### src/rtl/full_adder.sv
// Registered, width-parameterised ripple-carry adder: {cout, sum} = a + b + cin.
// REG_OUT selects a one-cycle output register stage or a purely combinational path.
module full_adder #(
    parameter int unsigned WIDTH   = 1,
    parameter bit          REG_OUT = 1'b1
) (
    input  logic             clk,
    input  logic             rst_n,
    input  logic             in_valid,
    input  logic [WIDTH-1:0] a,
    input  logic [WIDTH-1:0] b,
    input  logic             cin,
    output logic [WIDTH-1:0] sum,
    output logic             cout,
    output logic             out_valid
);

    logic [WIDTH:0]   carry;
    logic [WIDTH-1:0] sum_c;

    assign carry[0] = cin;

    // One full-adder cell per bit; carry ripples from bit 0 upward.
    for (genvar i = 0; i < WIDTH; i++) begin : g_bit
        assign sum_c[i]   = a[i] ^ b[i] ^ carry[i];
        assign carry[i+1] = (a[i] & b[i]) | (carry[i] & (a[i] ^ b[i]));
    end

    if (REG_OUT) begin : g_reg
        logic [WIDTH-1:0] sum_q;
        logic             cout_q;
        logic             valid_q;

        // Capture on valid, otherwise hold the last result and drop valid.
        always_ff @(posedge clk or negedge rst_n) begin
            if (!rst_n) begin
                sum_q   <= '0;
                cout_q  <= 1'b0;
                valid_q <= 1'b0;
            end else begin
                valid_q <= in_valid;
                if (in_valid) begin
                    sum_q  <= sum_c;
                    cout_q <= carry[WIDTH];
                end
            end
        end

        assign sum       = sum_q;
        assign cout      = cout_q;
        assign out_valid = valid_q;
    end else begin : g_comb
        // No state in this configuration; clock and reset are intentionally unused.
        logic unused_clk_rst;
        assign unused_clk_rst = clk ^ rst_n;

        assign sum       = sum_c;
        assign cout      = carry[WIDTH];
        assign out_valid = in_valid;
    end

endmodule

### config.mk
export PLATFORM = asap7
export DESIGN_NAME = full_adder
export DESIGN_NICKNAME = d
export VERILOG_FILES = /design/src/rtl/full_adder.sv
export SDC_FILE = /design/constraint.sdc
export NUM_CORES = 1
export LEC_CHECK = 0
export BUFFER_PORTS_ARGS = -buffer_cell BUFx2_ASAP7_75t_R
export CAP_MARGIN = 20
export CORE_AREA = 1 1 5.1 5.3
export CORNER = TC
export DETAILED_ROUTE_END_ITERATION = 16
export DIE_AREA = 0 0 6.1 6.3
export SLEW_MARGIN = 20
export SYNTH_ARGS = -nofsm -noshare
export SYNTH_HDL_FRONTEND = slang
export SYNTH_SLANG_ARGS = --single-unit
export TNS_END_PERCENT = 30
### constraint.sdc
# times in ps, capacitances in fF
create_clock -name clk -period 340 [get_ports clk]
set_input_delay 51 -clock clk [delete_from_list [all_inputs] [get_ports clk]]
set_output_delay 51 -clock clk [all_outputs]
set_load 0.5 [all_outputs]
### asap7_excerpts/config.mk
# From asap7/config.mk (excerpt)
# A value set with ?= is a default, which the design's own settings replace.
export DONT_USE_CELLS          = *x1p*_ASAP7* *xp*_ASAP7*
export DONT_USE_CELLS          += SDF* ICG*
export PLACE_DENSITY ?= 0.60
export MIN_ROUTING_LAYER       ?= M2
export MIN_CLK_ROUTING_LAYER   ?= M4
export MAX_ROUTING_LAYER       ?= M7
### asap7_excerpts/tech.lef
# From asap7/lef/asap7_tech_1x_201209.lef (excerpt)
LAYER M1
  TYPE ROUTING ;
  DIRECTION VERTICAL ;
  PITCH 0.036 ;
  WIDTH 0.018 ;
END M1
LAYER M2
  TYPE ROUTING ;
  DIRECTION HORIZONTAL ;
  WIDTH 0.018 ;
  PITCH 0.045 0.036 ;
END M2
LAYER M3
  TYPE ROUTING ;
  DIRECTION VERTICAL ;
  PITCH 0.036 ;
  WIDTH 0.018 ;
END M3
LAYER M4
  TYPE ROUTING ;
  DIRECTION HORIZONTAL ;
  PITCH 0.048 ;
  WIDTH 0.024 ;
END M4
LAYER M5
  TYPE ROUTING ;
  DIRECTION VERTICAL ;
  PITCH 0.048 ;
  WIDTH 0.024 ;
END M5
LAYER M6
  TYPE ROUTING ;
  DIRECTION HORIZONTAL ;
  PITCH 0.064 ;
  WIDTH 0.032 ;
END M6
LAYER M7
  TYPE ROUTING ;
  DIRECTION VERTICAL ;
  PITCH 0.064 ;
  WIDTH 0.032 ;
  TYPE ROUTING ;
  DIRECTION VERTICAL ;
END M7
# From asap7/lef/asap7sc7p5t_28_R_1x_220121a.lef (excerpt)
SITE asap7sc7p5t
  CLASS CORE ;
  SIZE 0.054 BY 0.270 ;
END asap7sc7p5t
### asap7_excerpts/setRC.tcl
# From asap7/setRC.tcl (excerpt)
# Resistance in kohm and capacitance in fF, per um of wire. Final timing uses extracted values instead.
set_layer_rc -layer M2 -resistance 4.62311E-02 -capacitance 1.84542E-01
set_layer_rc -layer M3 -resistance 3.63251E-02 -capacitance 1.53955E-01
set_layer_rc -layer M4 -resistance 2.03083E-02 -capacitance 1.89434E-01
set_layer_rc -layer M5 -resistance 1.93005E-02 -capacitance 1.71593E-01
set_layer_rc -layer M6 -resistance 1.18619E-02 -capacitance 1.76146E-01
set_layer_rc -layer M7 -resistance 1.25311E-02 -capacitance 1.47030E-01
set_wire_rc -signal -resistance 3.23151E-02 -capacitance 1.73323E-01
set_wire_rc -clock -resistance 5.13971E-02 -capacitance 1.44549E-01
### asap7_excerpts/cells.lib
/* Parts of the Liberty data used for synthesis and timing (excerpt, values as in the source).
   Cells: for some kinds of gate, the type with the most instances after synthesis (run 1). It also
   covers part of the worst setup path after layout (run 1). Some of that path's arcs have their
   delay table, with only the index points near the path's slews and loads. Units and nominal
   conditions, the same in each file, are given once. Other cells, attributes and tables are
   omitted. */
/* asap7/lib/NLDM/asap7sc7p5t_INVBUF_RVT_TT_nldm_220122.lib.gz */
library (asap7sc7p5t_INVBUF_RVT_TT_nldm_211120) {
  delay_model : table_lookup;
  capacitive_load_unit (1,ff);
  leakage_power_unit : "1pW";
  time_unit : "1ps";
  voltage_unit : "1V";
  input_threshold_pct_fall : 50;
  input_threshold_pct_rise : 50;
  nom_temperature : 25;
  nom_voltage : 0.7;
  output_threshold_pct_fall : 50;
  output_threshold_pct_rise : 50;
  slew_lower_threshold_pct_fall : 10;
  slew_lower_threshold_pct_rise : 10;
  slew_upper_threshold_pct_fall : 90;
  slew_upper_threshold_pct_rise : 90;
  operating_conditions (PVT_0P7V_25C) {
    process : 1;
    temperature : 25;
    voltage : 0.7;
  }
  lu_table_template (delay_template_7x7_x1) {
    variable_1 : input_net_transition;
    variable_2 : total_output_net_capacitance;
  }
  cell (BUFx2_ASAP7_75t_R) {
    area : 0.0729;
    pin (Y) {
      direction : output;
      function : "A";
      timing () {
        related_pin : "A";
        timing_sense : positive_unate;
        timing_type : combinational;
        cell_rise (delay_template_7x7_x1) {
          index_1 ("10, 20, 40");
          index_2 ("1.44, 2.88");
          values ( \
            "18.9382, 22.2233", \
            "22.2077, 25.515", \
            "27.6291, 31.04" \
          );
        }
      }
    }
    pin (A) {
      direction : input;
      capacitance : 0.534279;
      rise_capacitance : 0.534279;
      fall_capacitance : 0.53423;
    }
  }
  cell (INVx2_ASAP7_75t_R) {
    area : 0.05832;
    leakage_power () {
      value : 102.318;
    }
    pin (Y) {
      direction : output;
      function : "!A";
      timing () {
        related_pin : "A";
        timing_sense : negative_unate;
        timing_type : combinational;
        cell_rise (delay_template_7x7_x1) {
          index_1 ("10, 20, 40");
          index_2 ("1.44, 2.88, 5.76");
          values ( \
            "8.27935, 11.1874, 16.9408", \
            "11.0707, 14.8192, 20.7805", \
            "14.8689, 20.0835, 27.8112" \
          );
        }
      }
    }
    pin (A) {
      direction : input;
      capacitance : 1.19281;
      rise_capacitance : 1.19281;
      fall_capacitance : 1.19161;
    }
  }
}
/* asap7/lib/NLDM/asap7sc7p5t_OA_RVT_TT_nldm_211120.lib.gz */
library (asap7sc7p5t_OA_RVT_TT_nldm_211120) {
  cell (OA21x2_ASAP7_75t_R) {
    area : 0.10206;
    leakage_power () {
      value : 177.822;
    }
    pin (Y) {
      direction : output;
      function : "(A1 * B) + (A2 * B)";
    }
    pin (A1) {
      direction : input;
      capacitance : 0.554684;
      rise_capacitance : 0.547145;
      fall_capacitance : 0.554684;
    }
    pin (A2) {
      direction : input;
      capacitance : 0.584891;
      rise_capacitance : 0.583924;
      fall_capacitance : 0.584891;
    }
    pin (B) {
      direction : input;
      capacitance : 0.572654;
      rise_capacitance : 0.572654;
      fall_capacitance : 0.565111;
    }
  }
}
/* asap7/lib/NLDM/asap7sc7p5t_SEQ_RVT_TT_nldm_220123.lib */
library (asap7sc7p5t_SEQ_RVT_TT_nldm_220123) {
  lu_table_template (delay_template_7x7) {
    variable_1 : input_net_transition;
    variable_2 : total_output_net_capacitance;
  }
  cell (DFFASRHQNx1_ASAP7_75t_R) {
    area : 0.37908;
    leakage_power () {
      value : 288.555;
    }
    pin (QN) {
      direction : output;
      function : "IQN";
      timing () {
        related_pin : "CLK";
        timing_sense : non_unate;
        timing_type : rising_edge;
        cell_fall (delay_template_7x7) {
          index_1 ("5, 10");
          index_2 ("0.72, 1.44, 2.88");
          values ( \
            "52.3163, 58.133, 67.2161", \
            "54.0278, 59.8579, 68.9454" \
          );
        }
      }
    }
    pin (CLK) {
      direction : input;
      capacitance : 0.462899;
      rise_capacitance : 0.462899;
      fall_capacitance : 0.461096;
    }
    pin (D) {
      direction : input;
      capacitance : 0.561679;
      rise_capacitance : 0.561679;
      fall_capacitance : 0.558755;
    }
    pin (RESETN) {
      direction : input;
      capacitance : 0.73979;
      rise_capacitance : 0.73979;
      fall_capacitance : 0.737324;
    }
    pin (SETN) {
      direction : input;
      capacitance : 1.07945;
      rise_capacitance : 1.07724;
      fall_capacitance : 1.07945;
    }
    ff (IQN,IQNN) {
      clear : "!SETN";
      clocked_on : "CLK";
      next_state : "!D";
      preset : "!RESETN";
    }
  }
}
/* asap7/lib/NLDM/asap7sc7p5t_SIMPLE_RVT_TT_nldm_211120.lib.gz */
library (asap7sc7p5t_SIMPLE_RVT_TT_nldm_211120) {
  cell (FAx1_ASAP7_75t_R) {
    area : 0.20412;
    leakage_power () {
      value : 212.189;
    }
    pin (CON) {
      direction : output;
      function : "(!A * !B) + (!A * !CI) + (!B * !CI)";
    }
    pin (SN) {
      direction : output;
      function : "(A * B * !CI) + (A * !B * CI) + (!A * B * CI) + (!A * !B * !CI)";
    }
    pin (A) {
      direction : input;
      capacitance : 1.82696;
      rise_capacitance : 1.82329;
      fall_capacitance : 1.82696;
    }
    pin (B) {
      direction : input;
      capacitance : 1.99671;
      rise_capacitance : 1.99586;
      fall_capacitance : 1.99671;
    }
    pin (CI) {
      direction : input;
      capacitance : 1.49446;
      rise_capacitance : 1.4923;
      fall_capacitance : 1.49446;
    }
  }
  cell (NAND2x1_ASAP7_75t_R) {
    area : 0.08748;
    leakage_power () {
      value : 91.2355;
    }
    pin (Y) {
      direction : output;
      function : "(!A) + (!B)";
    }
    pin (A) {
      direction : input;
      capacitance : 0.990183;
      rise_capacitance : 0.990183;
      fall_capacitance : 0.953971;
    }
    pin (B) {
      direction : input;
      capacitance : 0.990331;
      rise_capacitance : 0.988843;
      fall_capacitance : 0.990331;
    }
  }
}
== Word level (Yosys, flattened, before mapping) ==
Index checks and enable logic that the tools add are counted.
Widths: inputs -> output; s select.
Storage, ports and cells
  register bits after elaboration: 3
  memory bits (read-only): 0
  logic and storage cells: 8
  output and inout bits: 3
  memory bits (writable): 0
  latch bits: 0
  input port bits: 6
  memories: 0
Operators by class
  equality and inequality tests: 0
  reduce and logical (&&, ||, !) cells: 0
  multipliers: 0
  divide/modulo/power cells: 0
  $add $sub $neg: 0
  shifts and indexed selects: 0
  $lt $le $gt $ge: 0
  multiplexer cells: 0
  bitwise logic cells: 5
Operator list (count)
  $and 1x1->1: 2
  $xor 1x1->1: 2
  $or 1x1->1: 1

== Longest topological paths before layout ==
Gate-level depths: netlist (run 1).
  depth in word-level cells: 3
  depth in mapped cells: 3

== Least setup slack after synthesis (run 1) ==
OpenSTA, ideal clock, no wires.
  path kind: input to register
  from: in b
  to: reg g_reg.sum_q, in the netlist sum
  stages on the path: 3
  buffers on the path: 0
  slack: 192.4 ps
  arrival: 128.9 ps
  data required time: 321.2 ps
  cells stage by stage: FAx1 -> NAND2x1 -> OA21x2
On the way
  word-level cells in the longest chain between the ends: 2
RTL lines
  from (decl): RTL line 11  | input logic [WIDTH-1:0] b,
  $xor 1x1->1 (2 in series): RTL line 25  | assign sum_c[i] = a[i] ^ b[i] ^ carry[i];
  to (signal assigned): RTL line 43  | sum_q <= sum_c;
  to (decl): RTL line 30  | logic [WIDTH-1:0] sum_q;
No other way between the ends.
A chain may end at the register's enable or synchronous reset.

== Worst setup path after layout (run 1) ==
  from: reg g_reg.cout_q, in the netlist cout
  to: out cout
RTL lines
  from (decl): RTL line 31  | logic cout_q;
  from (signal assigned): RTL line 44  | cout_q <= carry[WIDTH];
  to (decl): RTL line 14  | output logic cout,
No word-level cell between the ends.

== Cells and area after synthesis (run 1), for the excerpt's cell types ==
Cells by type
  DFFASRHQNx1: count 3, area 1.137 um^2
  OA21x2: count 2, area 0.204 um^2
  NAND2x1: count 2, area 0.175 um^2
  INVx2: count 2, area 0.117 um^2
  FAx1: count 1, area 0.204 um^2
  other types (2): count 2, area 0.087 um^2
  all cells: count 12, area 1.925 um^2

== Slew, load and delay along the final worst setup path (run 1) ==
With extracted wires. A load is pins plus wire; the timer also models wire resistance, so a delay can differ from the table's value at that load.
Start of the path
  path kind: register to output
  launch clock arrival: 34.1 ps
Arcs
  DFFASRHQNx1: pins CLK -> QN, edges rise -> fall, input wire delay 0.0 ps, input transition 9.5 ps, fanout 1, load capacitance 1.26 fF, cell delay 58.2 ps, arrival at the output 92.3 ps
  INVx2: pins A -> Y, edges fall -> rise, input wire delay 0.1 ps, input transition 25.9 ps, fanout 2, load capacitance 1.30 fF, cell delay 11.7 ps, arrival at the output 104.2 ps
  BUFx2: pins A -> Y, edges rise -> rise, input wire delay 0.1 ps, input transition 12.6 ps, fanout 1, load capacitance 0.70 fF, cell delay 18.1 ps, arrival at the output 122.3 ps
At the end point
  arrival: 122.4 ps
  data required time: 289.0 ps
  slack: 166.6 ps

==> results by group, run 1 <==
Clock network
  – Clock Tree Buf Depth: 2
  – CTS root buffer: BUFx2
  – CTS tree: done
  – Gates resized, CTS repair: 0
  – CTS Hold Bufs: 0
  – Reg clk slew, reported paths: 9 ps
  – Post-CTS setup buffer count: 0
  – H-tree depth: 1
  – CTS Buf Count: 3
  – Clock latency on the worst-skew pair: 34 ps
  – CTS Sinks: 3

Route
  – Initial DRC Count: 0
  – DRC: 0
  – Avg Vias per Cell: ~2.6
  – WL per Instance: 0.661 µm
  – Detail Route Antenna Nets: 0
  – Drt pass-1 iters: 1
  – DR vias: between 100 and 150
  – Total wire length: 37 µm

Synthesis
  – Synth top cells by count: DFFASRHQNx1, INVx2, NAND2x1, OA21x2
  – Most instantiated library cell after synthesis: DFFASRHQNx1
  – Synth Area per Inst: 0.160 µm²
  – Synth top area cells: DFFASRHQNx1, FAx1, OA21x2
  – Most used DFF post-synth: DFFASRHQNx1
  – Post-synthesis sequential area ratio: 0.591
  – Cell area after synthesis: 1.93 µm²
  – Synth warnings: 1
  – #FFs+latches synth: 3
  – Synth area leader: DFFASRHQNx1
  – Yosys top cell area share: 0.591
  – Ys async rst share: 1.00
  – Post-Syn Instances: 12
  – Distinct cells, synth: 7

Die
  – Core Region: 16.4 µm²
  – DIE WIDTH: 6.10 µm
  – Ports: 9
  – Die area: 38.4 µm²
  – Row cnt: 15
  – Initial Util: 0.117
  – Die height: 6.30 µm

GRT
  – GRT Resource Usage Total: 0.0171
  – Largest net degree at the start of global routing: 6
  – Grt total ovfl: 0
  – First-pass GRT wire length: 65 µm
  – Vias in the first global route: 164

Setup path
  – Setup crit start kind: flip-flop
  – Crit path required time: between 200 and 300 ps
  – CP Data Arrival Time: 122 ps
  – R2R depth: 2
  – Critical path peak fanout: 2
  – CP endpoint kind: output port
  – Setup Crit Path Kind: reg2out

STA
  – Crit share post-route: 0.510
  – Final Hold Viols: 0
  – Relative slew slack: 0.860
  – Final Skew: 0 ps
  – Fmax: 5770 MHz
  – RSZ-0062 raised after global routing: false
  – Final setup TNS: 0 ps
  – Tmin final: about 170 ps
  – Worst-margin pin slew: 44.7 ps
  – Endpoints failing setup: 0
  – WHS: around 7.3 ps
  – Final Slew Violations: 0

Job
  – Max Cap Violations: 0

Final layout
  – Fin util: 0.229
  – N_diodes: 0
  – Synthesis-to-finish area growth: 95.4%
  – Share of cells above drive strength 1: 0.615
  – Post-route insts no fill: 56
  – NumNets Final: 34

Run status
  – Status: finished clean

Power and ir drop
  – Worst IR Drop VDD: 0.674 mV
  – Leak pwr: 1.87 nW
  – Power Density: 8960 mW/mm²

Placement
  – Cells after DPL: 52
  – Placer Congestion: 0.479
  – IO buf count: 8
  – DP HPWL: 33 µm

Worst hold path
  – Worst hold path type: in2async
[critical path, cell delays in order, from the launching register on]
cell and delay, ps:
DFFASRHQNx1 58, INVx2 12, BUFx2 18
[metal layers]
layer | up-vias | global-route usage | wire [µm]
M1 | 56 | - | -
M2 | 71 | 0.0237 | 11
M3 | 14 | 0.0220 | 14
M4 | 7 | 0.0206 | 7
M5 | 0 | 0.0229 | 3
M6 | 0 | 0 | 0
M7 | - | 0 | 0
[flip-flops by register name (all words and copies together) (netlist names)]
register,count
cout,1
out_valid,1
sum,1
[worst paths after layout]
kind                           from  slack, ps        end
max                            cout        167       cout
min                           rst_n          7        sum
max reg2reg                     sum        232        sum
min reg2reg                    cout         73       cout
max in group asynchronous     rst_n        319        sum
min in group clk           in_valid         25  out_valid
[kinds of logic (layout without fill, tap and decap cells)]
kind of cell    after synthesis  after routing  synth area share
flops                         3              3             0.591
buf+inv                       3             15            0.0833
compound gates                2              2             0.106
simple gates                  2              2            0.0909
fa+ha+maj                     1              1             0.106
other cells                   1              3            0.0227
[stage by stage]
stage | setup WS (ps) | power, mW | cell area (µm²)
CTS | 165 | 0.0342 | 3.76
detailed placement | 165 | 0.0168 | 3.47
global placement | 166 | 0.0168 | 3.47
global route | 160 | 0.0353 | 3.76
floorplan | 192 | 0.0137 | 2.01
finish | 167 | 0.0337 | 3.76
[layout by cell type (no fill, tap or decap), drive strengths merged]
master	n
BUF	12
DFFASRHQN	3
FA	1
INV	3
NAND2	2
OA21	2
TIEHI	3
[cell type report]
class / instances / area, µm²
Timing Repair Buffer: 8 / 0.583
Tie cell: 3 / 0.131
Fill cell: 93 / 12.6
Sequential cell: 3 / 1.14
Inverter: 3 / 0.160
Clock buffer: 4 / 0.292
Multi-Input combinational cell: 5 / 0.583
Tap cell: 30 / 0.875
[report_power, final]
group	switching, mW	internal (mW)	total [mW]
registers	0.000508	0.0101	0.0107
clock network	0.00544	0.0117	0.0171
logic	0.00266	0.00325	0.00591
(Power assumes the default switching activity.)
==> inputs of run 2 (changes only) <==
==> constraint.sdc (replaced) <==
# times in ps, capacitances in fF
create_clock -name clk -period 139 [get_ports clk]
set_input_delay 20.85 -clock clk [delete_from_list [all_inputs] [get_ports clk]]
set_output_delay 20.85 -clock clk [all_outputs]
set_load 0.5 [all_outputs]
==> run 2 against run 1 <==
The flow now finishes with violations (setup timing); largest cell class unchanged; global-route usage increased by 0.058 points; total power increased to 2.7 times the previous value; register-to-register slack got worse by 230 ps; combinational power increased to 3.6 times the previous value; clock-buffer cell count unchanged; utilization increased by 3.2 points.
==> results by group, run 2 (same netlist as run 1, synthesis figures left out) <==
Run status
  – Status: finished with violations
  – Failing checks: setup timing

Route
  – Detail Route Antenna Nets: 0
  – DR vias: 173
  – WL per Instance: 0.629 µm
  – Total wire length: 39 µm
  – Initial DRC Count: 1
  – Avg Vias per Cell: 2.79
  – DRC: 0
  – Drt pass-1 iters: 2

Final layout
  – N_diodes: 0
  – Footprint of the multi-input gates: approximately 0.58 µm²
  – Commonest non-fill, non-tap cells in the layout: BUFx2, BUFx3, DFFASRHQNx1, TIEHIx1
  – Share of cells above drive strength 1: 0.688
  – NumNets Final: 40
  – Filler instances: 88
  – Commonest non-fill, non-tap cell in the layout: BUFx2
  – Synthesis-to-finish area growth: 123%
  – Reg area: 1.14 µm²
  – Design Area, Final: 4.29 µm²

Clock network
  – Clock Tree Buf Depth: 2
  – Reg clk slew, reported paths: 10 ps
  – CTS root buffer: BUFx2
  – CTS Buf Count: 3
  – CTS tree: done
  – H-tree depth: 1
  – CTS Sinks: 3
  – Clock latency on the worst-skew pair: 34 ps

Setup path
  – Worst r2r dst: cout
  – Critical path peak fanout: 2
  – Reg2reg start: cout
  – Crit path cell chain: INVx2, BUFx3
  – CP peak stage delay: 58 ps
  – Crit path required time: 118 ps
  – CP Data Arrival Time: 121 ps
  – Slowest cell on the critical path: DFFASRHQNx1
  – Reg2reg setup slack: 2 ps
  – Setup crit start kind: flip-flop
  – Setup Crit Path Kind: reg2out
  – R2R depth: 4
  – CP endpoint kind: output port

Job
  – Max Cap Violations: 0

Power and ir drop
  – Power Density: 20900 mW/mm²
  – Worst IR Drop VDD: 2.15 mV
  – Total power: between 0.08 and 0.09 mW
  – Leak pwr: 2.50 nW

Die
  – Ports: 9
  – Core Region: 16.4 µm²
  – Die height: 6.30 µm
  – Initial Util: 0.117
  – Die area: 38.4 µm²
  – Row cnt: 15
  – DIE WIDTH: 6.10 µm

STA
  – Tmin final: 142 ps
  – RSZ-0062 raised after global routing: true
  – Fmax: 7040 MHz
  – Final Skew: 0 ps
  – Crit share post-route: 1.02
  – Worst-margin pin slew: between 40 and 50 ps
  – Final Slew Violations: 0
  – Final Hold Viols: 0
  – Final Worst Setup Slack: -3.06 ps
  – Relative slew slack: 0.863
  – Endpoints failing setup: 2

Placement
  – Placed cell area: 3.47 µm²
  – Placer Congestion: 0.479
  – IO buf count: 8
  – DP HPWL: around 33 µm

GRT
  – Grt total ovfl: 0
  – Vias in the first global route: ~180
  – Largest net degree at the start of global routing: 6
  – GRT Resource Usage Total: 0.0177
  – First-pass GRT wire length: ~70 µm

Worst hold path
  – Worst hold path type: in2async
## run 2: report_power, final
group	internal, mW	total [mW]	switching, mW
Combinational	0.0137	0.0215	0.00778
Clock	0.0286	0.0420	0.0133
Sequential	0.0248	0.0261	0.00124
Total	0.0671	0.0895	0.0224
## run 2: critical path, delay by kind of cell, from the launching register on
family	cells	cell delay (ps)
buffers and inverters	2	29
DFF	1	58
## run 2: repair_timing
item | 4_1_cts | 5_1_grt
setup buffers | 2 | 1
gates cloned | 0 | 0
hold buffers | 3 | 0
setup endpoints to repair | 2 | 3
endpoints found under the hold margin | 4 | 0
gates resized for setup | 2 | 1
## run 2: routing by layer
layer,wire length [µm],global-route usage
M7,0,0
M6,0,0
M2,12,0.0268
M3,16,0.0212
M4,8,0.0218
M5,3,0.0229
## run 2: layout make-up
class                   instances  area share
flip-flops and latches          3       0.265
repair buffers                 14       0.259
well taps                      30       0.204
multi-input cells               5       0.136
clock buffers                   4      0.0680
inverters                       3      0.0374
tie cells                       3      0.0306
## run 2: through the flow
stage / hold WS, ps / std cells / utilization / setup TNS [ps] / setup slack, ps
finish: 8.16 / 62 / 0.261 / -5.96 / -3.06
CTS: 8.59 / 61 / 0.255 / -8.41 / -4.46
floorplan: -0.313 / 14 / - / 0 / 21.5
global placement: 14.5 / 52 / 0.212 / -5.01 / -5.01
global route: 8.48 / 62 / 0.261 / -24.9 / -9.31
detailed placement: 14.6 / 52 / 0.212 / -5.37 / -5.37
## run 2: worst max path at each step
stage / start / endpoint / slack [ps] / depth (start not counted)
after floorplan: b / sum / 22 / 3
after global placement: a / sum / -5 / 4
after detailed placement: b / sum / -5 / 4
after CTS: cout / cout / -4 / 2
after global routing: cout / cout / -9 / 2
final: cout / cout / -3 / 2
==> inputs of run 3 (changes only) <==
--- a/config.mk
+++ b/config.mk
@@ -5,7 +5,7 @@
 export SDC_FILE = /design/constraint.sdc
 export NUM_CORES = 1
 export LEC_CHECK = 0
-export BUFFER_PORTS_ARGS = -buffer_cell BUFx2_ASAP7_75t_R
+export BUFFER_PORTS_ARGS = -buffer_cell BUFx3_ASAP7_75t_R
 export CAP_MARGIN = 20
 export CORE_AREA = 1 1 5.1 5.3
 export CORNER = TC
==> run 3 against run 2 <==
Non-clock buffer count is 2 lower; utilization is 0.62 points lower; the run still ends with setup timing unresolved; combinational power shrank 11%; routed wire length shrank 5.1%; largest cell class unchanged; worst setup slack improved by 0.41 ps; critical path depth did not move; final cell count is 3.2% lower; sequential share of layout area rose by 0.65 points; sequential power about the same; register-to-register slack improved by 15 ps.
==> results by group, run 3 (same netlist as run 1, synthesis figures left out) <==
Route
  – Total wire length: roughly 37 µm
  – DR vias: 155
  – Detail Route Antenna Nets: 0
  – Initial DRC Count: 0
  – WL per Instance: around 0.62 µm
  – Drt pass-1 iters: 1
  – Avg Vias per Cell: 2.58
  – DRC: 0

Die
  – Row cnt: 15
  – DIE WIDTH: 6.10 µm
  – Ports: 9
  – Initial Util: 0.117
  – Core Region: 16.4 µm²
  – Die area: 38.4 µm²
  – Die height: approximately 6.3 µm

Run status
  – Failing checks: setup timing
  – Status: finished with violations

Placement
  – DP HPWL: 31.4 µm
  – Placer Congestion: 0.476
  – IO buf count: 8

Setup path
  – Setup Crit Path Kind: reg2out
  – Crit path required time: roughly 120 ps
  – CP endpoint kind: output port
  – Setup crit start kind: flip-flop
  – Worst r2r dst: cout
  – Timing endpoint of the critical path: cout
  – CP Data Arrival Time: 121 ps
  – Worst setup startpoint: cout
  – CP peak stage delay: 58 ps
  – Critical path peak fanout: 2
  – Slowest cell on the critical path: DFFASRHQNx1
  – Reg2reg setup slack: 17 ps
  – Crit path cell chain: INVx2, BUFx3
  – Reg2reg start: cout
  – R2R depth: 3

GRT
  – Grt total ovfl: 0
  – Largest net degree at the start of global routing: 6
  – GRT Resource Usage Total: 0.0162
  – First-pass GRT wire length: between 60 and 70 µm
  – Vias in the first global route: 160

Clock network
  – H-tree depth: 1
  – CTS Sinks: 3
  – Clock latency on the worst-skew pair: roughly 34 ps
  – Clock Tree Buf Depth: 2
  – CTS root buffer: BUFx2
  – Gates resized, CTS repair: 0
  – Reg clk slew, reported paths: 9 ps
  – CTS tree: done
  – CTS Buf Count: 3

Final layout
  – Share of cells above drive strength 1: 0.667
  – Commonest non-fill, non-tap cells in the layout: BUFx3, BUFx2, DFFASRHQNx1, TIEHIx1
  – Synthesis-to-finish area growth: 117%
  – Fin util: 0.255
  – NumNets Final: 38
  – Commonest non-fill, non-tap cell in the layout: BUFx3
  – N_diodes: 0

STA
  – Tmin final: 142 ps
  – Relative slew slack: 0.862
  – Crit share post-route: 1.02
  – Fmax: 7060 MHz
  – RSZ-0062 raised after global routing: true
  – Worst-margin pin slew: 44.0 ps
  – Final Hold Viols: 0
  – Final Slew Violations: 0
  – Final Skew: 0 ps
  – Final Worst Setup Slack: -2.65 ps
  – Endpoints failing setup: 2
  – Final setup TNS: -4.90 ps

Power and ir drop
  – Power Density: ~21000 mW/mm²
  – Leak pwr: 2.46 nW
  – Total power: between 0.08 and 0.09 mW
  – Worst IR Drop VDD: 2.23 mV

Worst hold path
  – Worst hold path type: in2async

Job
  – Max Cap Violations: 0
[run 3: cell count changes in the layout (fill, tap and decap cells not counted), sizes merged]
cell,change
BUF,-2
[run 3: how the worst min path moves through the flow]
stage                     slack, ps  cells after the start   endpoint
after floorplan                -0.3                      0       cout
after global placement           13                      1       cout
after detailed placement         13                      1       cout
after CTS                         8                      3        sum
after global routing              7                      3  out_valid
final                             8                      3        sum
[run 3: per-stage QoR]
step / std cells / setup WS (ps) / instance area [µm²] / hold WS [ps]
CTS: 59 / -4.47 / 4.10 / 7.60
detailed placement: 52 / -1.99 / 3.59 / 12.8
finish: 60 / -2.65 / 4.18 / 7.70
global placement: 52 / -2.44 / 3.59 / 12.8
global route: 60 / -8.84 / 4.18 / 6.56
floorplan: 14 / 21.5 / 2.01 / -0.313
[run 3: area by class of cell]
class / count / area (µm²)
fill: 88 / 12.2
sequential: 3 / 1.14
timing repair buffer: 12 / 1.01
tap: 30 / 0.875
multi-input combinational: 5 / 0.583
clock buffer: 4 / 0.292
inverter: 3 / 0.160
tie: 3 / 0.131
[run 3: worst max-delay path: cells and delay by family (launching register included)]
| family | cells | cell delay, ps |
|---|---|---|
| flip-flops | 1 | 58 |
| buffers and inverters | 2 | 29 |
[run 3: repair_timing]
item / CTS / global route
setup endpoints to repair: 2 / 3
hold buffers: 3 / 0
endpoints found under the hold margin: 4 / 0
cloned: 0 / 0
setup buffers: 0 / 1
[run 3: per-layer routing]
metal	GRT usage	wire, µm	vias up
M5	0.0196	3	0
M2	0.0237	12	74
M3	0.0203	15	11
M7	0	0	-
M6	0	0	0
M4	0.0206	6	6
M1	-	-	64
[run 3: power by group]
group / total (mW) / internal (mW) / switching, mW
Clock: 0.0413 / 0.0286 / 0.0127
Sequential: 0.0261 / 0.0248 / 0.00123
Combinational: 0.0191 / 0.0119 / 0.00717
